The PDK used here is IHP SG13G2 with a modified .lib file: the timing, capacitance and power values were changed, while the .lef, .gds and wire RC files are unchanged. All results below are for the modified .lib, and differ from what the original PDK gives.

**src/rtl/toggle_cover_pkg.sv**
```systemverilog
// Shared definitions for the toggle coverage detectors: vector offsets,
// width helpers and the priming state encoding.
package toggle_cover_pkg;

  localparam int unsigned RISE_OFS = 0;
  localparam int unsigned FALL_OFS = 1;

  typedef enum logic {
    UNPRIMED = 1'b0,
    PRIMED   = 1'b1
  } prime_state_e;

  function automatic int unsigned cover_width(input int unsigned w);
    return 2 * w;
  endfunction

  function automatic int unsigned count_width(input int unsigned w);
    return $clog2(2 * w + 1);
  endfunction

endpackage

```
**src/rtl/toggle_popcount.sv**
```systemverilog
// Combinational population count built as a recursive binary adder tree.
// Every node carries the full CW-bit result width, so no node can overflow.
module toggle_popcount #(
  parameter int unsigned N  = 8,
  parameter int unsigned CW = 4
) (
  input  logic [N-1:0]  bits_i,
  output logic [CW-1:0] count_o
);

  if (N == 1) begin : g_leaf
    assign count_o = CW'(bits_i);
  end else begin : g_node
    localparam int unsigned NLO = N / 2;
    localparam int unsigned NHI = N - NLO;

    logic [CW-1:0] lo_cnt;
    logic [CW-1:0] hi_cnt;

    toggle_popcount #(.N(NLO), .CW(CW)) u_lo (
      .bits_i  (bits_i[NLO-1:0]),
      .count_o (lo_cnt)
    );

    toggle_popcount #(.N(NHI), .CW(CW)) u_hi (
      .bits_i  (bits_i[N-1:NLO]),
      .count_o (hi_cnt)
    );

    assign count_o = lo_cnt + hi_cnt;
  end

endmodule

```
**src/rtl/toggle_cover_detector.sv**
```systemverilog
// Per-bit rise/fall toggle detector with a running distinct-point count.
// Build option TOGGLE_DEDUP_EN: report each toggle point at most once per clear.
module toggle_cover_detector
  import toggle_cover_pkg::*;
#(
  parameter int unsigned WIDTH = 28
) (
  input  logic                                clock,
  input  logic                                reset,
  input  logic                                en,
  input  logic                                clear,
  input  logic [WIDTH-1:0]                    sig,
  output logic [cover_width(WIDTH)-1:0]       valid,
  output logic [count_width(WIDTH)-1:0]       hit_count,
  output logic                                all_covered
);

  localparam int unsigned CW = cover_width(WIDTH);
  localparam int unsigned KW = count_width(WIDTH);

  prime_state_e  primed_q, primed_d;
  logic [WIDTH-1:0] prev_q, prev_d;
  logic [CW-1:0] seen_q, seen_d;
  logic [CW-1:0] valid_q, valid_d;
  logic [KW-1:0] hit_count_q, hit_count_d;

  logic [CW-1:0] raw;
  logic [CW-1:0] new_hits;
  logic [KW-1:0] new_count;

  // State register
  always_ff @(posedge clock or negedge reset) begin
    if (!reset) begin
      primed_q <= UNPRIMED;
    end else begin
      primed_q <= primed_d;
    end
  end

  always_ff @(posedge clock or negedge reset) begin
    if (!reset) begin
      prev_q      <= '0;
      seen_q      <= '0;
      valid_q     <= '0;
      hit_count_q <= '0;
    end else begin
      prev_q      <= prev_d;
      seen_q      <= seen_d;
      valid_q     <= valid_d;
      hit_count_q <= hit_count_d;
    end
  end

  // Interleaved rise/fall hits; nothing is reported until a baseline is captured
  always_comb begin
    raw = '0;
    for (int unsigned i = 0; i < WIDTH; i++) begin
      raw[2*i+RISE_OFS] = (primed_q == PRIMED) &  sig[i] & ~prev_q[i];
      raw[2*i+FALL_OFS] = (primed_q == PRIMED) & ~sig[i] &  prev_q[i];
    end
  end

  assign new_hits = raw & ~seen_q;

  toggle_popcount #(.N(CW), .CW(KW)) u_popcount (
    .bits_i  (new_hits),
    .count_o (new_count)
  );

  // Next-state logic; clear wins over any toggle sampled on the same edge
  always_comb begin
    primed_d    = primed_q;
    prev_d      = prev_q;
    seen_d      = seen_q;
    hit_count_d = hit_count_q;
    valid_d     = '0;
    if (clear) begin
      primed_d    = UNPRIMED;
      seen_d      = '0;
      hit_count_d = '0;
    end else if (en) begin
      primed_d    = PRIMED;
      prev_d      = sig;
      seen_d      = seen_q | raw;
      hit_count_d = hit_count_q + new_count;
`ifdef TOGGLE_DEDUP_EN
      valid_d     = new_hits;
`else
      valid_d     = raw;
`endif
    end
  end

  // Outputs
  always_comb begin
    valid       = valid_q;
    hit_count   = hit_count_q;
    all_covered = (hit_count_q == KW'(CW));
  end

endmodule

```
**config.mk**
```make
export PLATFORM = ihp-sg13g2
export DESIGN_NAME = toggle_cover_detector
export DESIGN_NICKNAME = d
export VERILOG_FILES = /design/src/rtl/toggle_cover_pkg.sv /design/src/rtl/toggle_popcount.sv /design/src/rtl/toggle_cover_detector.sv
export SDC_FILE = /design/constraint.sdc
export NUM_CORES = 1
export LEC_CHECK = 0
export ABC_AREA = 1
export BUFFER_PORTS_ARGS = -buffer_cell sg13g2_buf_2
export CAP_MARGIN = 20
export CORE_MARGIN = 20
export CORE_UTILIZATION = 55
export DETAILED_ROUTE_END_ITERATION = 7
export LIB_FILES = /design/modified/sg13g2_stdcell_typ_1p20V_25C.lib
export PLACE_DENSITY = 0.79
export SLEW_MARGIN = 20
export SYNTH_ARGS = -nofsm -noshare
export SYNTH_HDL_FRONTEND = slang
export SYNTH_SLANG_ARGS = --single-unit
```
**constraint.sdc**
```tcl
create_clock -name clock -period 4.05 [get_ports clock]
set_clock_uncertainty 0.05 [all_clocks]
set_input_delay 0.81 -clock clock [delete_from_list [all_inputs] [get_ports clock]]
set_output_delay 0.81 -clock clock [all_outputs]
set_load 0.05 [all_outputs]
```
**ihp-sg13g2_excerpts/config.mk**
```make
# Excerpt of ihp-sg13g2/config.mk
# A value set with ?= is a default, which the design's own settings replace.
export DONT_USE_CELLS += \
sg13g2_lgcp_1 \
sg13g2_sighold \
sg13g2_slgcp_1 \
sg13g2_dfrbp_2
export IO_PLACER_V ?= Metal2
export IO_PLACER_H ?= Metal3
export MIN_ROUTING_LAYER    ?= Metal2
export MAX_ROUTING_LAYER    ?= Metal5
```
**ihp-sg13g2_excerpts/tech.lef**
```lef
# Excerpt of ihp-sg13g2/lef/sg13g2_tech.lef
LAYER Metal2
  TYPE ROUTING ;
  DIRECTION VERTICAL ;
  PITCH 0.48 ;
  WIDTH 0.20 ;
END Metal2
LAYER Metal3
  TYPE ROUTING ;
  DIRECTION HORIZONTAL ;
  PITCH 0.42 ;
  WIDTH 0.20 ;
END Metal3
LAYER Metal4
  TYPE ROUTING ;
  DIRECTION VERTICAL ;
  PITCH 0.48 ;
  WIDTH 0.20 ;
END Metal4
LAYER Metal5
  TYPE ROUTING ;
  DIRECTION HORIZONTAL ;
  PITCH 0.42 ;
  WIDTH 0.20 ;
END Metal5
# Excerpt of ihp-sg13g2/lef/sg13g2_stdcell.lef
SITE CoreSite
  CLASS CORE ;
  SIZE 0.48 BY 3.78 ;
END CoreSite
```
**ihp-sg13g2_excerpts/setRC.tcl**
```tcl
# Excerpt of ihp-sg13g2/setRC.tcl
# Resistance in kohm and capacitance in pF, per um of wire. Final timing uses extracted values instead.
set_layer_rc -layer Metal2 -resistance 2.53519E-03 -capacitance 1.69121E-04
set_layer_rc -layer Metal3 -resistance 1.54329E-03 -capacitance 1.82832E-04
set_layer_rc -layer Metal4 -resistance 6.31424E-04 -capacitance 1.66454E-04
set_layer_rc -layer Metal5 -resistance 6.84051E-04 -capacitance 8.57431E-05
set_wire_rc -signal -resistance 2.07259E-03 -capacitance 1.73072E-04
set_wire_rc -clock -resistance 2.48603E-03 -capacitance 1.44812E-04
```
**ihp-sg13g2_excerpts/modified/cells.lib**
```liberty
/* modified .lib: these are not the original PDK's values */
/* An excerpt, not the whole library; the values are the modified ones that the flow read. It holds,
   for a selection of cell families, the type with the most total area after synthesis of run 1.
   Some cells of the worst setup path after layout of run 1 are included. Some of that path's arcs
   have their delay table, with only the index points near the path's slews and loads. The other
   tables are samples, cut to their first index points. Everything else is left out. */
/* /design/modified/sg13g2_stdcell_typ_1p20V_25C.lib (modified) */
library (sg13g2_stdcell_typ_1p20V_25C) {
  delay_model : table_lookup;
  capacitive_load_unit (1,pf);
  leakage_power_unit : "1pW";
  time_unit : "1ns";
  voltage_unit : "1V";
  nom_voltage : 1.2;
  power_lut_template (POWER_7x7ds1) {
    variable_1 : input_transition_time;
    variable_2 : total_output_net_capacitance;
  }
  lu_table_template (TIMING_DELAY_7x7ds1) {
    variable_1 : input_net_transition;
    variable_2 : total_output_net_capacitance;
  }
  power_lut_template (passive_POWER_7x1ds1) {
    variable_1 : input_transition_time;
  }
  cell (sg13g2_a21o_1) {
    area : 12.7008;
    cell_leakage_power : 188.372;
    pin (X) {
      direction : "output";
      function : "((A1*A2)+B1)";
      max_capacitance : 0.3;
      timing () {
        related_pin : "A1";
        timing_sense : positive_unate;
        timing_type : combinational;
        cell_rise (TIMING_DELAY_7x7ds1) {
          index_1 ("0.0186, 0.0966, 0.174");
          index_2 ("0.001, 0.0234");
          values ( \
            "0.109038, 0.204471", \
            "0.157468, 0.25307", \
            "0.19179, 0.288908" \
          );
        }
      }
      internal_power () {
        related_pin : "B1";
        rise_power (POWER_7x7ds1) {
          index_1 ("0.0186, 0.0966");
          index_2 ("0.001, 0.0234, 0.039");
          values ( \
            "0.0046059, 0.00491257, 0.00491363", \
            "0.00434352, 0.00460379, 0.00470261" \
          );
        }
      }
    }
    pin (A1) {
      direction : "input";
      capacitance : 0.00211971;
      rise_capacitance : 0.00211378;
      fall_capacitance : 0.00212565;
    }
    pin (A2) {
      direction : "input";
      capacitance : 0.00218973;
      rise_capacitance : 0.00222408;
      fall_capacitance : 0.00215536;
    }
    pin (B1) {
      direction : "input";
      capacitance : 0.00205267;
      rise_capacitance : 0.00210285;
      fall_capacitance : 0.0020025;
    }
  }
  cell (sg13g2_and2_1) {
    area : 9.072;
    cell_leakage_power : 227.056;
    pin (X) {
      direction : "output";
      function : "(A*B)";
      max_capacitance : 0.3;
      timing () {
        related_pin : "A";
        timing_sense : positive_unate;
        timing_type : combinational;
        cell_rise (TIMING_DELAY_7x7ds1) {
          index_1 ("0.0186, 0.0966");
          index_2 ("0.001, 0.0234");
          values ( \
            "0.079557, 0.162098", \
            "0.118185, 0.201894" \
          );
        }
      }
    }
    pin (A) {
      direction : "input";
      capacitance : 0.00175437;
      rise_capacitance : 0.00175562;
      fall_capacitance : 0.00175311;
    }
    pin (B) {
      direction : "input";
      capacitance : 0.00174992;
      rise_capacitance : 0.00178675;
      fall_capacitance : 0.00171309;
    }
  }
  cell (sg13g2_buf_1) {
    area : 7.2576;
    cell_leakage_power : 201.88;
    pin (X) {
      direction : "output";
      function : "A";
      max_capacitance : 0.3;
      timing () {
        related_pin : "A";
        timing_sense : positive_unate;
        timing_type : combinational;
        cell_rise (TIMING_DELAY_7x7ds1) {
          index_1 ("0.0966, 0.174, 0.3294");
          index_2 ("0.0234, 0.039, 0.0648");
          values ( \
            "0.129828, 0.167801, 0.23028", \
            "0.148578, 0.186478, 0.249063", \
            "0.176352, 0.214182, 0.276483" \
          );
        }
      }
    }
    pin (A) {
      direction : "input";
      capacitance : 0.00167491;
      rise_capacitance : 0.00169662;
      fall_capacitance : 0.0016532;
    }
  }
  cell (sg13g2_dfrbpq_1) {
    area : 48.9888;
    cell_leakage_power : 801.51;
    pin (Q) {
      direction : "output";
      function : "IQ";
      max_capacitance : 0.3;
      timing () {
        related_pin : "CLK";
        timing_sense : non_unate;
        timing_type : rising_edge;
        cell_rise (TIMING_DELAY_7x7ds1) {
          index_1 ("0.0186, 0.0966, 0.174");
          index_2 ("0.0234, 0.039, 0.0648");
          values ( \
            "0.208263, 0.24898, 0.316537", \
            "0.24412, 0.284946, 0.352167", \
            "0.268135, 0.308951, 0.376162" \
          );
        }
      }
    }
    pin (CLK) {
      direction : "input";
      capacitance : 0.00218805;
      rise_capacitance : 0.00234579;
      fall_capacitance : 0.00200402;
      internal_power () {
        rise_power (passive_POWER_7x1ds1) {
          index_1 ("0.0186, 0.0966");
          values ( \
            "0.0112677, 0.0108737" \
          );
        }
      }
    }
    pin (D) {
      direction : "input";
      capacitance : 0.0011215;
      rise_capacitance : 0.00111353;
      fall_capacitance : 0.00112948;
    }
    pin (RESET_B) {
      direction : "input";
      capacitance : 0.00401846;
      rise_capacitance : 0.00402631;
      fall_capacitance : 0.00401192;
    }
    ff (IQ,IQN) {
      clear : "RESET_B'";
      clocked_on : "CLK";
      next_state : "D";
    }
  }
  cell (sg13g2_inv_1) {
    area : 5.4432;
    cell_leakage_power : 86.3144;
    pin (Y) {
      direction : "output";
      function : "!(A)";
      max_capacitance : 0.3;
      timing () {
        related_pin : "A";
        timing_sense : negative_unate;
        timing_type : combinational;
        cell_rise (TIMING_DELAY_7x7ds1) {
          index_1 ("0.0186, 0.0966, 0.174");
          index_2 ("0.001, 0.0234");
          values ( \
            "0.0199478, 0.08235", \
            "0.0386384, 0.123558", \
            "0.0479755, 0.156199" \
          );
        }
      }
    }
    pin (A) {
      direction : "input";
      capacitance : 0.00298215;
      rise_capacitance : 0.00303597;
      fall_capacitance : 0.00292834;
    }
  }
  cell (sg13g2_nand2_1) {
    area : 7.2576;
    cell_leakage_power : 160.866;
    pin (Y) {
      direction : "output";
      function : "!(A*B)";
      max_capacitance : 0.3;
    }
    pin (A) {
      direction : "input";
      capacitance : 0.00202015;
      rise_capacitance : 0.00204935;
      fall_capacitance : 0.00199095;
    }
    pin (B) {
      direction : "input";
      capacitance : 0.00208468;
      rise_capacitance : 0.00216722;
      fall_capacitance : 0.00200214;
    }
  }
  cell (sg13g2_nand2_2) {
    area : 10.8864;
    pin (Y) {
      direction : "output";
      function : "!(A*B)";
      max_capacitance : 0.6;
      timing () {
        related_pin : "A";
        timing_sense : negative_unate;
        timing_type : combinational;
        cell_fall (TIMING_DELAY_7x7ds1) {
          index_1 ("0.0966, 0.174, 0.3294");
          index_2 ("0.001, 0.0468");
          values ( \
            "0.0661833, 0.231044", \
            "0.0822248, 0.279946", \
            "0.103816, 0.356887" \
          );
        }
      }
    }
    pin (A) {
      direction : "input";
      capacitance : 0.00391413;
      rise_capacitance : 0.00397895;
      fall_capacitance : 0.00384932;
    }
    pin (B) {
      direction : "input";
      capacitance : 0.00399919;
      rise_capacitance : 0.00416662;
      fall_capacitance : 0.00383176;
    }
  }
  cell (sg13g2_nor2_1) {
    area : 7.2576;
    cell_leakage_power : 182.432;
    pin (Y) {
      direction : "output";
      function : "!(A+B)";
      max_capacitance : 0.3;
    }
    pin (A) {
      direction : "input";
      capacitance : 0.00273661;
      rise_capacitance : 0.00271096;
      fall_capacitance : 0.00276226;
    }
    pin (B) {
      direction : "input";
      capacitance : 0.00262715;
      rise_capacitance : 0.00269349;
      fall_capacitance : 0.00256081;
    }
  }
  cell (sg13g2_nor2b_2) {
    area : 12.7008;
    pin (Y) {
      direction : "output";
      function : "!(A+!B_N)";
      max_capacitance : 0.6;
      timing () {
        related_pin : "B_N";
        timing_sense : positive_unate;
        timing_type : combinational;
        cell_rise (TIMING_DELAY_7x7ds1) {
          index_1 ("0.0186, 0.0966");
          index_2 ("0.001, 0.0468");
          values ( \
            "0.0785573, 0.213982", \
            "0.116584, 0.252127" \
          );
        }
      }
    }
    pin (A) {
      direction : "input";
      capacitance : 0.00510449;
      rise_capacitance : 0.00524518;
      fall_capacitance : 0.0049638;
    }
    pin (B_N) {
      direction : "input";
      capacitance : 0.00241242;
      rise_capacitance : 0.00245252;
      fall_capacitance : 0.00237233;
    }
  }
  cell (sg13g2_o21ai_1) {
    area : 9.072;
    cell_leakage_power : 276.075;
    pin (Y) {
      direction : "output";
      function : "!((A1+A2)*B1)";
      max_capacitance : 0.3;
      timing () {
        related_pin : "A2";
        timing_sense : negative_unate;
        timing_type : combinational;
        cell_rise (TIMING_DELAY_7x7ds1) {
          index_1 ("0.0186, 0.0966");
          index_2 ("0.001, 0.0234, 0.039");
          values ( \
            "0.0567293, 0.209873, 0.314024", \
            "0.0852605, 0.244432, 0.348925" \
          );
        }
      }
    }
    pin (A1) {
      direction : "input";
      capacitance : 0.00252866;
      rise_capacitance : 0.00259813;
      fall_capacitance : 0.00245919;
    }
    pin (A2) {
      direction : "input";
      capacitance : 0.00250545;
      rise_capacitance : 0.00264566;
      fall_capacitance : 0.00236525;
    }
    pin (B1) {
      direction : "input";
      capacitance : 0.00240722;
      rise_capacitance : 0.00247472;
      fall_capacitance : 0.00233973;
    }
  }
  cell (sg13g2_or2_1) {
    area : 9.072;
    cell_leakage_power : 260.812;
    pin (X) {
      direction : "output";
      function : "(A+B)";
      max_capacitance : 0.3;
      timing () {
        related_pin : "A";
        timing_sense : positive_unate;
        timing_type : combinational;
        cell_rise (TIMING_DELAY_7x7ds1) {
          index_1 ("0.0186, 0.0966, 0.174");
          index_2 ("0.001, 0.0234, 0.039");
          values ( \
            "0.055803, 0.121118, 0.164116", \
            "0.0925951, 0.158428, 0.201479", \
            "0.116322, 0.183015, 0.226026" \
          );
        }
      }
    }
    pin (A) {
      direction : "input";
      capacitance : 0.00209844;
      rise_capacitance : 0.00209041;
      fall_capacitance : 0.00210646;
    }
    pin (B) {
      direction : "input";
      capacitance : 0.00195255;
      rise_capacitance : 0.00199662;
      fall_capacitance : 0.00190848;
    }
  }
  cell (sg13g2_xnor2_1) {
    area : 14.5152;
    pin (Y) {
      direction : "output";
      function : "!(A^B)";
      max_capacitance : 0.3;
      timing () {
        related_pin : "A";
        timing_sense : non_unate;
        timing_type : combinational;
        cell_rise (TIMING_DELAY_7x7ds1) {
          index_1 ("0.0966, 0.174");
          index_2 ("0.001, 0.0234");
          values ( \
            "0.0770215, 0.205468", \
            "0.0931044, 0.231585" \
          );
        }
      }
    }
    pin (A) {
      direction : "input";
      capacitance : 0.00494718;
      rise_capacitance : 0.00497638;
      fall_capacitance : 0.00491797;
    }
    pin (B) {
      direction : "input";
      capacitance : 0.00447771;
      rise_capacitance : 0.00449646;
      fall_capacitance : 0.00445897;
    }
  }
  cell (sg13g2_xor2_1) {
    area : 14.5152;
    cell_leakage_power : 351.152;
    pin (X) {
      direction : "output";
      function : "(A^B)";
      max_capacitance : 0.3;
      internal_power () {
        related_pin : "B";
        rise_power (POWER_7x7ds1) {
          index_1 ("0.0186, 0.0966");
          index_2 ("0.001, 0.0234, 0.039");
          values ( \
            "0.00779263, 0.00733346, 0.00709608", \
            "0.00702842, 0.00696754, 0.00681416" \
          );
        }
      }
    }
    pin (A) {
      direction : "input";
      capacitance : 0.00505584;
      rise_capacitance : 0.00511601;
      fall_capacitance : 0.00499565;
    }
    pin (B) {
      direction : "input";
      capacitance : 0.00451934;
      rise_capacitance : 0.00459076;
      fall_capacitance : 0.00444792;
    }
  }
}
```
# results with the modified .lib
Word-level counts from Yosys, hierarchy flattened:

Cells that the tools add are included.

* flip-flop bits (word level): 147
* input port bits: 32
* output and inout bits: 63
* word-level logic and storage cells: 244

* $add $sub $neg: 56
* equality and inequality tests: 1
* muxes and demuxes: 8
* bitwise logic cells: 172
* reduce and logical (&&, ||, !) cells: 2

Operators by type and width (count)
* 56-bit two-way mux: 4
* 1-bit bitwise AND: 112
* 6-bit adder: 16
* 1-bit inverter: 57
* 56-bit bitwise AND: 1
* 56-bit inverter: 1
* 56-bit bitwise OR: 1
* 1-bit by 1-bit adder with 2-bit output: 24
* 1-bit by 2-bit adder with 3-bit output: 8
* 2-bit by 2-bit adder with 3-bit output: 8
* 6-bit two-way mux: 2
* 6-bit equality test (second input constant): 1
* 1-bit two-way mux: 2
* 2-bit AND reduction: 1
* 2-bit nonzero test: 1

Depth between registers and ports, before layout:

Gate-level depths: netlist of run 1.

* word-level depth: 13
* mapped depth: 29

By module:

Synthesis of run 1 repeated with hierarchy kept, for this count alone.

* cell total of the unflattened synthesis: 2306
* area total of the unflattened synthesis: 29578.3 um^2

Modules (own cells, without submodules)
* toggle_popcount (u_popcount ...): times used 55, cells each 25, area an instance 292.1 um^2, seq. area each 0.0 um^2
* toggle_cover_detector: times used 1, cells each 539, area an instance 10666.9 um^2, seq. area each 7201.4 um^2
* toggle_popcount (u_popcount.g_node.u_hi.g_node.u_hi.g_node.u_hi.g_node.u_hi.g_node.u_hi.g_node.u_hi ...): times used 56, cells each 7, area an instance 50.8 um^2, seq. area each 0.0 um^2

Worst setup path before layout of run 1:

Ideal clock, no wire load.

* path kind: input to register
* start: input port sig[18]
* end: register hit_count_q[5] (netlist: hit_count[5])
* library setup time: 118 ps
* arrival: 3113 ps
* setup slack: 768 ps
* stages on the path: 26
* buffers on the path: 0
* cell sequence: inv_1 nor2_1 nand2_1 xnor2_1 nand2_1 nand2_2 xor2_1 xor2_1 xnor2_1 xnor2_1 a21o_1 xnor2_1 xnor2_1 xnor2_1 xor2_1 xor2_1 xor2_1 xor2_1 nor2b_2 nor2b_2 nor2b_2 nor2b_2 nor2b_2 nor2b_2 xnor2_1 o21ai_1

* longest elaborated chain between the ends: 13
* elaborated cells between the ends (all ways): 15
* those cells by class: 7 x add/sub; 2 x mux; 6 x bitwise

RTL lines
* from (decl): RTL line toggle_cover_detector.sv:12 `input logic [WIDTH-1:0] sig,`
* 1-bit inverter: RTL line toggle_cover_detector.sv:59 `raw[2*i+FALL_OFS] = (primed_q == PRIMED) & ~sig[i] & prev_q[i];`
* 1-bit bitwise AND (2 in series): RTL line toggle_cover_detector.sv:59
* 56-bit bitwise AND (*): RTL line toggle_cover_detector.sv:63 `assign new_hits = raw & ~seen_q;`
* 1-bit by 1-bit adder with 2-bit output (*): RTL line toggle_popcount.sv:30 `assign count_o = lo_cnt + hi_cnt;`
* 1-bit by 2-bit adder with 3-bit output (*): RTL line toggle_popcount.sv:30
* 6-bit adder (*) (4 in series): RTL line toggle_popcount.sv:30
* 6-bit adder (*): RTL line toggle_cover_detector.sv:85 `hit_count_d = hit_count_q + new_count;`
* 6-bit two-way mux (*): RTL line toggle_cover_detector.sv:81 `end else if (en) begin`
* 6-bit two-way mux (*): RTL line toggle_cover_detector.sv:77 `if (clear) begin`
* to (signal assigned): RTL line toggle_cover_detector.sv:50 `hit_count_q <= hit_count_d;`
* to (decl): RTL line toggle_cover_detector.sv:25 `logic [KW-1:0] hit_count_q, hit_count_d;`

Every way passes the cells marked *; elsewhere a longest branch is shown, timed or not. The select of a mux whose other input is x is not followed.
A chain may end at the register's enable or synchronous reset.

Final worst setup path of run 1:

* start: register primed_q
* end: register hit_count_q[5] (netlist: hit_count[5])

* longest elaborated chain between the ends: 12
* elaborated cells between the ends (all ways): 171
* those cells by class: 56 x add/sub; 2 x mux; 113 x bitwise

RTL lines
* from (decl): RTL line toggle_cover_detector.sv:21 `prime_state_e primed_q, primed_d;`
* from (signal assigned): RTL line toggle_cover_detector.sv:36 `primed_q <= primed_d;`
* 1-bit bitwise AND, on equally long branches (2 in series): RTL line toggle_cover_detector.sv:59, toggle_cover_detector.sv:58
* 56-bit bitwise AND (*): RTL line toggle_cover_detector.sv:63
* 1-bit by 1-bit adder with 2-bit output: RTL line toggle_popcount.sv:30
* 1-bit by 2-bit adder with 3-bit output or 2-bit by 2-bit adder with 3-bit output (tied branches): RTL line toggle_popcount.sv:30
* 6-bit adder (3 in series): RTL line toggle_popcount.sv:30
* 6-bit adder (*): RTL line toggle_popcount.sv:30
* 6-bit adder (*): RTL line toggle_cover_detector.sv:85
* 6-bit two-way mux (*): RTL line toggle_cover_detector.sv:81
* 6-bit two-way mux (*): RTL line toggle_cover_detector.sv:77

Marked as above.

Cells and area after synthesis of run 1, for the excerpt's cell types:

Instances and area
* dfrbpq_1: count 147, total area 7201.4 um^2
* a21o_1: count 75, total area 952.6 um^2
* xor2_1: count 55, total area 798.3 um^2
* xnor2_1: count 50, total area 725.8 um^2
* nor2_1: count 90, total area 653.2 um^2
* nand2_1: count 73, total area 529.8 um^2
* o21ai_1: count 44, total area 399.2 um^2
* inv_1: count 66, total area 359.3 um^2
* and2_1: count 16, total area 145.2 um^2
* buf_1: count 20, total area 145.2 um^2
* nor2b_2: count 8, total area 101.6 um^2
* nand2_2: count 5, total area 54.4 um^2
* or2_1: count 1, total area 9.1 um^2
* other types (17): count 126, total area 1297.2 um^2
* total: count 776, total area 13372.0 um^2

Cell delays on the worst setup path of the routed design of run 1:

Extracted parasitics: loads include the wires, and delays are computed at the effective capacitance, not at the whole load.

* path kind: register to register
* clock arrival at the launching flip-flop: 0.2821 ns

Arc by arc
* dfrbpq_1: arc CLK->Q, edges rise->rise, input wire delay 0.0000 ns, input slew 0.0234 ns, fanout 8, output load 0.0612 pF, arc delay 0.3087 ns
* buf_1: arc A->X, edges rise->rise, input wire delay 0.0004 ns, input slew 0.2368 ns, fanout 8, output load 0.0433 pF, arc delay 0.2075 ns
* buf_1: arc A->X, edges rise->rise, input wire delay 0.0003 ns, input slew 0.1584 ns, fanout 5, output load 0.0236 pF, arc delay 0.1450 ns
* nand3_1: arc B->Y, edges rise->fall, input wire delay 0.0001 ns, input slew 0.0896 ns, fanout 2, output load 0.0090 pF, arc delay 0.1740 ns
* nor2_2: arc B->Y, edges fall->rise, input wire delay 0.0000 ns, input slew 0.1400 ns, fanout 2, output load 0.0112 pF, arc delay 0.0993 ns
* xor2_1: arc A->X, edges rise->rise, input wire delay 0.0002 ns, input slew 0.0807 ns, fanout 2, output load 0.0104 pF, arc delay 0.1476 ns
* nand2_2: arc A->Y, edges rise->fall, input wire delay 0.0001 ns, input slew 0.1093 ns, fanout 1, output load 0.0063 pF, arc delay 0.0886 ns
* nand2_2: arc A->Y, edges fall->rise, input wire delay 0.0001 ns, input slew 0.0748 ns, fanout 2, output load 0.0132 pF, arc delay 0.0763 ns
* xnor2_1: arc B->Y, edges rise->rise, input wire delay 0.0002 ns, input slew 0.0736 ns, fanout 2, output load 0.0124 pF, arc delay 0.1292 ns
* xnor2_1: arc A->Y, edges rise->rise, input wire delay 0.0001 ns, input slew 0.1273 ns, fanout 2, output load 0.0095 pF, arc delay 0.1334 ns
* xor2_1: arc B->X, edges rise->rise, input wire delay 0.0001 ns, input slew 0.1126 ns, fanout 2, output load 0.0086 pF, arc delay 0.1455 ns
* xor2_1: arc B->X, edges rise->rise, input wire delay 0.0000 ns, input slew 0.0941 ns, fanout 2, output load 0.0096 pF, arc delay 0.1458 ns
* [5 not listed]
* xor2_1: arc B->X, edges rise->rise, input wire delay 0.0001 ns, input slew 0.1064 ns, fanout 2, output load 0.0085 pF, arc delay 0.1434 ns
* xnor2_1: arc B->Y, edges rise->rise, input wire delay 0.0001 ns, input slew 0.0914 ns, fanout 2, output load 0.0063 pF, arc delay 0.1076 ns
* nor2b_2: arc B_N->Y, edges rise->rise, input wire delay 0.0000 ns, input slew 0.0839 ns, fanout 2, output load 0.0087 pF, arc delay 0.1331 ns
* nor2b_2: arc A->Y, edges rise->fall, input wire delay 0.0001 ns, input slew 0.0538 ns, fanout 2, output load 0.0086 pF, arc delay 0.0400 ns
* nor2b_2: arc A->Y, edges fall->rise, input wire delay 0.0001 ns, input slew 0.0315 ns, fanout 2, output load 0.0079 pF, arc delay 0.0550 ns
* nor2b_2: arc A->Y, edges rise->fall, input wire delay 0.0001 ns, input slew 0.0508 ns, fanout 2, output load 0.0089 pF, arc delay 0.0396 ns
* nor2b_2: arc A->Y, edges fall->rise, input wire delay 0.0001 ns, input slew 0.0318 ns, fanout 2, output load 0.0086 pF, arc delay 0.0572 ns
* nor2b_2: arc A->Y, edges rise->fall, input wire delay 0.0001 ns, input slew 0.0534 ns, fanout 2, output load 0.0090 pF, arc delay 0.0405 ns
* nor2b_2: arc A->Y, edges fall->rise, input wire delay 0.0001 ns, input slew 0.0321 ns, fanout 2, output load 0.0094 pF, arc delay 0.0596 ns
* nor2b_2: arc A->Y, edges rise->fall, input wire delay 0.0001 ns, input slew 0.0564 ns, fanout 1, output load 0.0057 pF, arc delay 0.0365 ns
* xnor2_1: arc B->Y, edges fall->fall, input wire delay 0.0001 ns, input slew 0.0276 ns, fanout 1, output load 0.0029 pF, arc delay 0.0784 ns
* o21ai_1: arc A2->Y, edges fall->rise, input wire delay 0.0000 ns, input slew 0.0400 ns, fanout 1, output load 0.0038 pF, arc delay 0.0838 ns

* arrival: 3.6516 ns
* required time: 4.1545 ns
* setup slack: 0.5029 ns

# results with the modified .lib
==> summary.txt, run 1 <==
Drt
  • Post-route ant nets: 0
  • DRT Wirelength: 24.32 mm
  • Wire per inst: 25.22 µm
  • Initial drt markers: 274
  • Drt first pass iters: 4
  • Vias per cell: 5.773
  • Via count: 5565
  • Drt drc: 0

GRT
  • First-pass GRT wire length: 38.25 mm
  • Grt Metal2 use: 20.83%
  • Metal4 usage: 0.02301%
  • GRT Max-Usage Layer: Metal2
  • Vias in the first global route: 5888
  • Largest net degree at the start of global routing: 17
  • Grt Metal3 use: 14.28%
  • Overflow after GRT: 0
  • Number of antenna violations at the first check in global routing: 0
  • All-Layer GR Usage: 8.603%

Timing
  • Pins over their fanout limit: 1
  • Final Hold Fails: 0
  • Setup_tns: 0 ns
  • Worst Tran Pin Value: 0.3242 ns
  • Slew Limit Headroom: 87.07%
  • Slew Viols, Final: 0
  • Final period util: 87.58%
  • RSZ-0062 raised after global routing: no
  • Fmax: 281.9 MHz
  • Setup violations, final: 0
  • Clock period minus worst slack: 3.547 ns
  • Final setup margin: 0.5029 ns

Floorplan
  • Initial Util: 56.87%
  • Die width: 195.9 µm
  • CORE AREA: 0.02351 mm²
  • Die Y-Extent: 195.9 µm
  • # Taps: 0
  • Die area: 0.03839 mm²
  • Rows: 40
  • Number of placed I/O pins: 95

CTS
  • CTS H-tree lvls: 5
  • Root buffer cell: buf_8
  • CTS tree: built
  • Setup Buffers After CTS: 0
  • Clock Sinks: 147
  • Cts repair resizes: 0
  • Clock Path Buffers: 3
  • Register clock-pin slew on the reported worst setup and hold paths: 0.02 ns
  • Worst-Skew Late Latency: 0.29 ns
  • CTS Hold Bufs: 0
  • CTS Buf Count: 49

Setup path
  • CP dominant cell by count: nor2b_2
  • WS Path Type: reg -> reg
  • CP arrival: 3.65 ns
  • WP data required: 4.15 ns
  • R2R setup slack: 0.50 ns
  • Crit path capture type: register
  • CP max FO: 8
  • Slowest cell on crit path: dfrbpq_1
  • R2r startpoint: primed_q
  • Crit path launch type: register
  • Slowest stage delay, CP: 0.31 ns
  • RR Endpoint: hit_count[5]
  • Reg2Reg Depth: 28

Cells and area
  • Final non-filler cell total: 964
  • Commonest non-fill, non-tap cells in the layout: dfrbpq_1, buf_2, nor2_1
  • Share of cells above drive strength 1: 18.26%
  • Nets: 985
  • N_diodes: 0
  • Most common cell after layout, fill and taps aside: dfrbpq_1
  • Filler cell count: 1088
  • Layout Area Growth over Synthesis: 19.65%
  • Post-layout util: 68.04%

Power and ir drop
  • Leak Pwr: 789.4 nW
  • Power Density: 277.9 mW/mm²
  • Peak supply drop: 4.622 mV

Hold path
  • Min-delay worst type: reg -> reg
  • Hold Path Sink: seen_q[41]
  • Hold Crit Depth: 2
  • Critical hold path startpoint: seen_q[41]

Placed design
  • Placement-stage worst setup slack: 0.3490 ns
  • Post-DP HPWL: 18.55 mm
  • GP Congestion: 0.5177
  • Buffers on Ports: 94
  • Dpl cells: 902

Synthesis
  • Post-synthesis sequential area ratio: 53.85%
  • Mapped Area: 0.01337 mm²
  • Synthesis-stage register bit count: 147
  • Mapped Nets: 808
  • Post-synthesis area per instance: 17.23 µm²
  • Synth Instances: 776
  • Yosys cell types: 30
  • Yosys warns: 1

Outcome
  • Failing checks: fanout limit
  • Status: finished, violations left

Run
  • Number of max-cap violations: 0
==> flip-flops by register name, summed over array words and instances (netlist names) <==
name	count
seen_q	56
primed_q	1
prev_q	28
valid	56
hit_count	6
==> synthesized netlist by cell type <==
library cell,count,area share [%]
xnor2_1,50,5.4
nor2b_1,26,1.8
nand3b_1,15,1.4
nand2b_1,13,0.88
buf_1,20,1.1
nor2_2,4,0.33
o21ai_1,44,3.0
dfrbpq_1,147,54
inv_1,66,2.7
inv_2,1,0.054
a21oi_1,9,0.61
nand4_1,1,0.081
nor3_1,12,0.81
or2_1,1,0.068
nor2b_2,8,0.76
a22oi_1,3,0.24
nor4_1,4,0.33
buf_16,1,0.34
nand2_2,5,0.41
buf_4,1,0.11
buf_2,1,0.068
nand2_1,73,4.0
a21o_1,75,7.1
and2_1,16,1.1
nor3_2,1,0.12
buf_8,2,0.35
inv_4,1,0.081
nor2_1,90,4.9
nand3_1,31,2.1
xor2_1,55,6.0
==> worst max-delay path by stage <==
stage	startpoint	end	cells past startpoint
after global routing	primed_q	hit_count[5]	28
after CTS	primed_q	hit_count[5]	28
after floorplan	sig[18]	hit_count[5]	26
after global placement	sig[17]	hit_count[5]	26
final	primed_q	hit_count[5]	28
after detailed placement	sig[1]	hit_count[5]	27
==> per-layer routing <==
metal   wire length [µm]  up-vias
Metal1                 -     2982
Metal2             12920     2511
Metal3             11130       72
Metal4               269        0
Metal5                 0        -
==> cell type report <==
cell class | instances | area [µm²] | share of cell area, %
timing repair buffer | 151 | 1266 | 7.916
sequential | 147 | 7201 | 45.01
multi-input combinational | 536 | 5532 | 34.58
clock buffer | 62 | 1622 | 10.14
inverter | 68 | 377.4 | 2.359
==> report_power, final <==
part	switching [mW]	total [mW]	internal [mW]
sequential	0.0337	2.16	2.13
clock	0.429	1.19	0.759
combinational	0.540	1.09	0.553
total	1.00	4.45	3.44
==> per-stage QoR <==
| step | area (µm²) | hold WS (ns) | power, mW |
|---|---|---|---|
| final | 16000 | 0.2336 | 4.446 |
| after global routing | 16000 | 0.2518 | 4.654 |
| after CTS | 16000 | 0.2303 | 4.453 |
| after detailed placement | 14380 | 0.2248 | 3.252 |
| after global placement | 14380 | 0.2198 | 3.225 |
| after floorplan | 13370 | 0.2076 | 3.070 |
==> logic make-up (layout without fill, tap and decap cells) <==
kind of cell / count (synthesis) / count (layout) / synth area share [%]
AND/OR/NAND/NOR: 300 / 300 / 19.01
buffers and inverters: 93 / 281 / 4.776
XOR/XNOR: 105 / 105 / 11.40
flip-flops: 147 / 147 / 53.85
AO/OA/AOI/OAI: 131 / 131 / 10.96
==> critical path, delay by kind of cell, from the launching register on <==
family | cells | cell delay, ns
flops | 1 | 0.31
simple gates | 12 | 0.90
xor+xnor | 13 | 1.73
buf+inv | 2 | 0.35
compound gates | 1 | 0.08
Power figures use the tool's default switching activity.
==> run 2: changes to the inputs <==
CORE_ASPECT_RATIO = 1.2   (was default)
# results with the modified .lib
==> run 2 against run 1 <==
Compared with the run above:
- the run still ends with fanout limit unresolved
- first-iteration DRC count up 14%
- global-route usage about the same
- maximum frequency down 0.10%
- routed wire length up 0.78%
- total power down 0.49%
- register-to-register slack about the same
- core utilization down 0.30 points
- worst setup slack worse by 0.0036 ns
- sequential share of layout area about the same
- largest power group unchanged
==> summary.txt, run 2 (synthesis gave the netlist of run 1 again) <==
Outcome
  • Status: finished, violations left
  • Failing checks: fanout limit

Setup path
  • R2R setup slack: 0.50 ns (about the same)
  • CP max FO: 8 (unchanged)
  • RR Endpoint: hit_count[5]
  • WS Path Type: reg -> reg
  • Crit path capture type: register
  • CP arrival: 3.67 ns (+0.02 ns)
  • R2r startpoint: primed_q
  • Reg2Reg Depth: 26 (-7.1%)
  • WP data required: 4.16 ns (about the same)
  • Crit path launch type: register

Drt
  • Drt first pass iters: 5 (+1)
  • Initial drt markers: 313 (+14%)
  • Wire per inst: 25.39 µm (+0.67%)
  • DRT Wirelength: 24.51 mm (+0.78%)
  • Top routing layer in use: Metal4
  • Drt drc: 0 (unchanged)
  • Routed Metal4 length: 887 µm (+230%)
  • Via count: 5653 (+1.6%)
  • Post-route ant nets: 0 (unchanged)
  • Vias per cell: 5.858 (+1.5%)
  • Metal3 routed WL: 10.35 mm (-6.9%)
  • Metal2 wire length: 13.26 mm (+2.7%)

GRT
  • Largest net degree at the start of global routing: 17 (unchanged)
  • Vias in the first global route: 5804 (-1.4%)
  • First-pass GRT wire length: 38.37 mm (+0.30%)
  • Number of antenna violations at the first check in global routing: 0 (unchanged)
  • All-Layer GR Usage: 8.653% (+0.050 points)
  • Overflow after GRT: 0 (unchanged)

CTS
  • CTS H-tree lvls: 5 (unchanged)
  • CTS Hold Bufs: 0 (unchanged)
  • Register clock-pin slew on the reported worst setup and hold paths: 0.02 ns (about the same)
  • CTS Buf Count: 49 (unchanged)
  • Clock Sinks: 147 (unchanged)
  • Clock Path Buffers: 3 (unchanged)
  • Setup Buffers After CTS: 0 (unchanged)
  • CTS tree: built
  • Worst-Skew Late Latency: 0.29 ns (about the same)
  • Cts repair resizes: 0 (unchanged)
  • Root buffer cell: buf_8

Power and ir drop
  • Power Density: 276.4 mW/mm² (-0.54%)
  • Leak Pwr: 803.4 nW (+1.8%)
  • Peak supply drop: 15.72 mV (+240%)
  • Tot Pwr: 4.424 mW (-0.49%)

Cells and area
  • Post-layout util: 67.74% (-0.30 points)
  • Layout Area Growth over Synthesis: 19.70% (about the same)
  • Final instance area: 0.01601 mm² (about the same)
  • N_diodes: 0 (unchanged)
  • Most common cell after layout, fill and taps aside: dfrbpq_1
  • Filler cell count: 1077 (-1.0%)
  • Final non-filler cell total: 965 (+0.10%)
  • Nets: 986 (+0.10%)
  • Commonest non-fill, non-tap cells in the layout: dfrbpq_1, buf_2, nor2_1
  • Share of cells above drive strength 1: 18.24% (-0.019 points)

Timing
  • Worst Tran Pin Value: 0.3113 ns (-0.01289 ns)
  • Clock period minus worst slack: 3.551 ns (+0.003617 ns)
  • Final setup margin: 0.4993 ns (-0.003617 ns)
  • Slew Limit Headroom: 87.59% (+0.51 points)
  • Worst Hold Slack: 0.2290 ns (-0.004551 ns)
  • Setup violations, final: 0 (unchanged)
  • Setup_tns: 0 ns (unchanged)
  • Final Hold Fails: 0 (unchanged)
  • Fmax: 281.6 MHz (-0.10%)
  • Pins over their fanout limit: 1 (unchanged)
  • Final period util: 87.67% (+0.089 points)
  • RSZ-0062 raised after global routing: no
  • Slew Viols, Final: 0 (unchanged)

Floorplan
  • Number of placed I/O pins: 95 (unchanged)
  • Rows: 44 (+10%)
  • CORE AREA: 0.02363 mm² (+0.49%)
  • Die Y-Extent: 210.8 µm (+7.6%)
  • Initial Util: 56.59% (-0.28 points)
  • # Taps: 0 (unchanged)
  • Die width: 182.3 µm (-6.9%)
  • Die area: 0.03844 mm² (+0.14%)

Placed design
  • Placement-stage worst setup slack: 0.2948 ns (-0.05411 ns)
  • Post-DP HPWL: 18.93 mm (+2.0%)
  • Buffers on Ports: 94 (unchanged)
  • DP Area: 0.01438 mm² (about the same)
  • Dpl cells: 903 (+0.11%)
  • GP Congestion: 0.5162 (-0.29%)

Hold path
  • Hold Crit Depth: 2 (unchanged)
  • Hold Path Sink: seen_q[41]
  • Critical hold path startpoint: seen_q[41]
  • Min-delay worst type: reg -> reg

Run
  • Number of max-cap violations: 0 (unchanged)
==> run 2: cell types whose count changed in the layout (fill, tap and decap cells not counted), sizes merged <==
cell / delta
buf: +1
==> run 2: power breakdown <==
| group | internal [mW] | switching [mW] | total, mW |
|---|---|---|---|
| sequential | 2.13 | 0.0329 | 2.16 |
| clock | 0.760 | 0.413 | 1.17 |
| combinational | 0.553 | 0.534 | 1.09 |
==> run 2: worst max path at each step <==
stage / from / endpoint / slack, ns / cells past startpoint
floorplan: sig[18] / hit_count[5] / 0.77 / 26
global placement: sig[1] / hit_count[5] / 0.34 / 27
detailed placement: sig[18] / hit_count[5] / 0.29 / 27
CTS: primed_q / hit_count[5] / 0.52 / 26
global route: primed_q / hit_count[5] / 0.17 / 26
finish: primed_q / hit_count[5] / 0.50 / 26
==> run 2: per-layer routing <==
metal	up-vias	track usage, %
Metal1	2986	-
Metal2	2528	22.19
Metal3	139	13.27
Metal4	0	0.1859
Metal5	-	0
==> run 2: worst max-delay path: stages, from the launching register on <==
cell	delay, ns
dfrbpq_1	0.24
buf_1	0.20
buf_1	0.16
buf_1	0.15
nand3_1	0.20
nor2_1	0.13
nand2_1	0.11
nand2_1	0.14
xor2_1	0.14
xnor2_1	0.11
xnor2_1	0.14
a21o_1	0.21
xnor2_1	0.12
xnor2_1	0.15
xnor2_1	0.12
xor2_1	0.15
xor2_1	0.14
xor2_1	0.13
xor2_1	0.13
nor2b_2	0.13
nor2b_2	0.04
nor2b_2	0.05
nor2b_2	0.04
nor2b_2	0.05
nor2b_2	0.03
xnor2_1	0.08
o21ai_1	0.07
==> run 2: area by class of cell <==
class / instances / area [µm²] / share of cell area, %
sequential: 147 / 7201 / 44.99
inverter: 68 / 377.4 / 2.358
clock buffer: 62 / 1622 / 10.13
timing repair buffer: 152 / 1274 / 7.957
multi-input combinational: 536 / 5532 / 34.56
==> run 3: changes to the inputs <==
REMOVE_ABC_BUFFERS = 1   (was default)
# results with the modified .lib
==> run 3 against run 2 <==
Compared with the run above:
- the flow still finishes with violations (fanout limit)
- total power is essentially flat
- sequential cell count unchanged
- combinational power hardly changed
- sequential power is essentially flat
- hold slack worse by 0.0051 ns
==> summary.txt, run 3 (synthesis gave the netlist of run 1 again) <==
Setup path
  • R2r startpoint: primed_q
  • Slowest stage delay, CP: 0.30 ns (+0.06 ns)
  • CP arrival: 3.60 ns (-0.07 ns)
  • CP dominant cell by count: xnor2_1
  • Crit path capture type: register
  • WS Path Type: reg -> reg
  • Reg2Reg Depth: 28 (+7.7%)
  • RR Endpoint: hit_count[5]
  • Slowest cell on crit path: dfrbpq_1
  • Crit path launch type: register
  • Setup crit start: primed_q
  • CP max FO: 8 (unchanged)
  • WP data required: 4.16 ns (about the same)
  • R2R setup slack: 0.56 ns (+0.06 ns)
  • CP Capture Point: hit_count[5]

Floorplan
  • Die Y-Extent: 210.8 µm (unchanged)
  • Die area: 0.03844 mm² (unchanged)
  • Rows: 44 (unchanged)
  • Initial Util: 56.59% (unchanged)
  • Die width: 182.3 µm (unchanged)
  • Number of placed I/O pins: 95 (unchanged)
  • CORE AREA: 0.02363 mm² (unchanged)
  • # Taps: 0 (unchanged)

GRT
  • All-Layer GR Usage: 8.625% (-0.028 points)
  • First-pass GRT wire length: 38.40 mm (about the same)
  • Overflow after GRT: 0 (unchanged)
  • Number of antenna violations at the first check in global routing: 0 (unchanged)
  • Largest net degree at the start of global routing: 17 (unchanged)
  • Vias in the first global route: 5820 (+0.28%)

Timing
  • Setup_tns: 0 ns (unchanged)
  • Final Hold Fails: 0 (unchanged)
  • Fmax: 286.6 MHz (+1.8%)
  • Slew Limit Headroom: 87.85% (+0.27 points)
  • RSZ-0062 raised after global routing: no
  • Final period util: 86.14% (-1.5 points)
  • Clock period minus worst slack: 3.489 ns (-0.06209 ns)
  • Worst Hold Slack: 0.2240 ns (-0.005065 ns)
  • Setup violations, final: 0 (unchanged)
  • Pins over their fanout limit: 1 (unchanged)
  • Slew Viols, Final: 0 (unchanged)
  • Worst Tran Pin Value: 0.3046 ns (-0.006680 ns)
  • Final setup margin: 0.5614 ns (+0.06209 ns)

CTS
  • CTS Buf Count: 49 (unchanged)
  • Worst-Skew Late Latency: 0.28 ns (about the same)
  • CTS Hold Bufs: 0 (unchanged)
  • Clock Path Buffers: 3 (unchanged)
  • Setup Buffers After CTS: 0 (unchanged)
  • Register clock-pin slew on the reported worst setup and hold paths: 0.02 ns (about the same)
  • Clock Sinks: 147 (unchanged)
  • CTS H-tree lvls: 5 (unchanged)
  • Root buffer cell: buf_8
  • CTS tree: built
  • Cts repair resizes: 0 (unchanged)

Placed design
  • Post-DP HPWL: 18.06 mm (-4.6%)
  • Placement-stage worst setup slack: 0.3320 ns (+0.03714 ns)
  • Buffers on Ports: 94 (unchanged)
  • GP Congestion: 0.5157 (about the same)
  • Dpl cells: 904 (+0.11%)

Power and ir drop
  • Peak supply drop: 8.438 mV (-46%)
  • Leak Pwr: 786.4 nW (-2.1%)
  • Power Density: 276.0 mW/mm² (-0.15%)

Cells and area
  • Share of cells above drive strength 1: 18.32% (+0.085 points)
  • N_diodes: 0 (unchanged)
  • Commonest non-fill, non-tap cells in the layout: dfrbpq_1, buf_2, nor2_1
  • Layout Area Growth over Synthesis: 19.77% (about the same)
  • Post-layout util: 67.77% (about the same)
  • Most common cell after layout, fill and taps aside: dfrbpq_1
  • Final non-filler cell total: 966 (+0.10%)
  • Nets: 987 (+0.10%)

Run
  • Number of max-cap violations: 0 (unchanged)

Drt
  • Via count: 5565 (-1.6%)
  • Post-route ant nets: 0 (unchanged)
  • Drt drc: 0 (unchanged)
  • DRT Wirelength: 24.32 mm (-0.75%)
  • Wire per inst: 25.18 µm (-0.85%)
  • Initial drt markers: 276 (-12%)
  • Vias per cell: 5.761 (-1.7%)
  • Drt first pass iters: 5 (unchanged)

Hold path
  • Min-delay worst type: reg -> reg

Outcome
  • Status: finished, violations left
  • Failing checks: fanout limit
==> run 3: worst min path at each step <==
stage | startpoint | end | depth (start not counted) | slack, ns
6_report | seen_q[27] | seen_q[27] | 2 | 0.22
5_1_grt | seen_q[27] | seen_q[27] | 2 | 0.25
4_1_cts | seen_q[27] | seen_q[27] | 2 | 0.23
3_5_place_dp | seen_q[27] | seen_q[27] | 2 | 0.22
3_3_place_gp | seen_q[27] | seen_q[27] | 2 | 0.22
2_1_floorplan | seen_q[41] | seen_q[41] | 2 | 0.21
==> run 3: metal layers <==
layer	wire, µm	track usage [%]	up-vias	part of all wire, %
Metal1	-	-	2983	-
Metal2	13520	22.45	2485	56
Metal3	10230	13.09	97	42
Metal4	575	0.02324	0	2.4
Metal5	0	0	-	0
==> run 3: power by group <==
group | switching, mW | internal, mW
Clock | 0.426 | 0.759
Combinational | 0.515 | 0.554
Sequential | 0.0347 | 2.13
==> run 3: through the flow <==
stage / cell area (µm²) / power, mW
2_1_floorplan: 13110 / 3.063
3_3_place_gp: 14390 / 3.212
3_5_place_dp: 14390 / 3.237
4_1_cts: 16020 / 4.434
5_1_grt: 16020 / 4.632
6_report: 16020 / 4.420
==> run 3: critical path, delay by kind of cell, from the launching register on <==
family                    cells  cell delay (ns)
xor gates and xnor gates     13             1.65
DFF                           1             0.30
buffers and inverters         2             0.34
and+or+nand+nor              12             0.97
AOI/OAI and AO/OA             1             0.07
==> run 3: layout make-up <==
| cell class | count | area [µm²] |
|---|---|---|
| Fill cell | 1137 | 7615 |
| Timing Repair Buffer | 153 | 1283 |
| Sequential cell | 147 | 7201 |
| Inverter | 68 | 377.4 |
| Clock buffer | 62 | 1622 |
| Multi-Input combinational cell | 536 | 5532 |
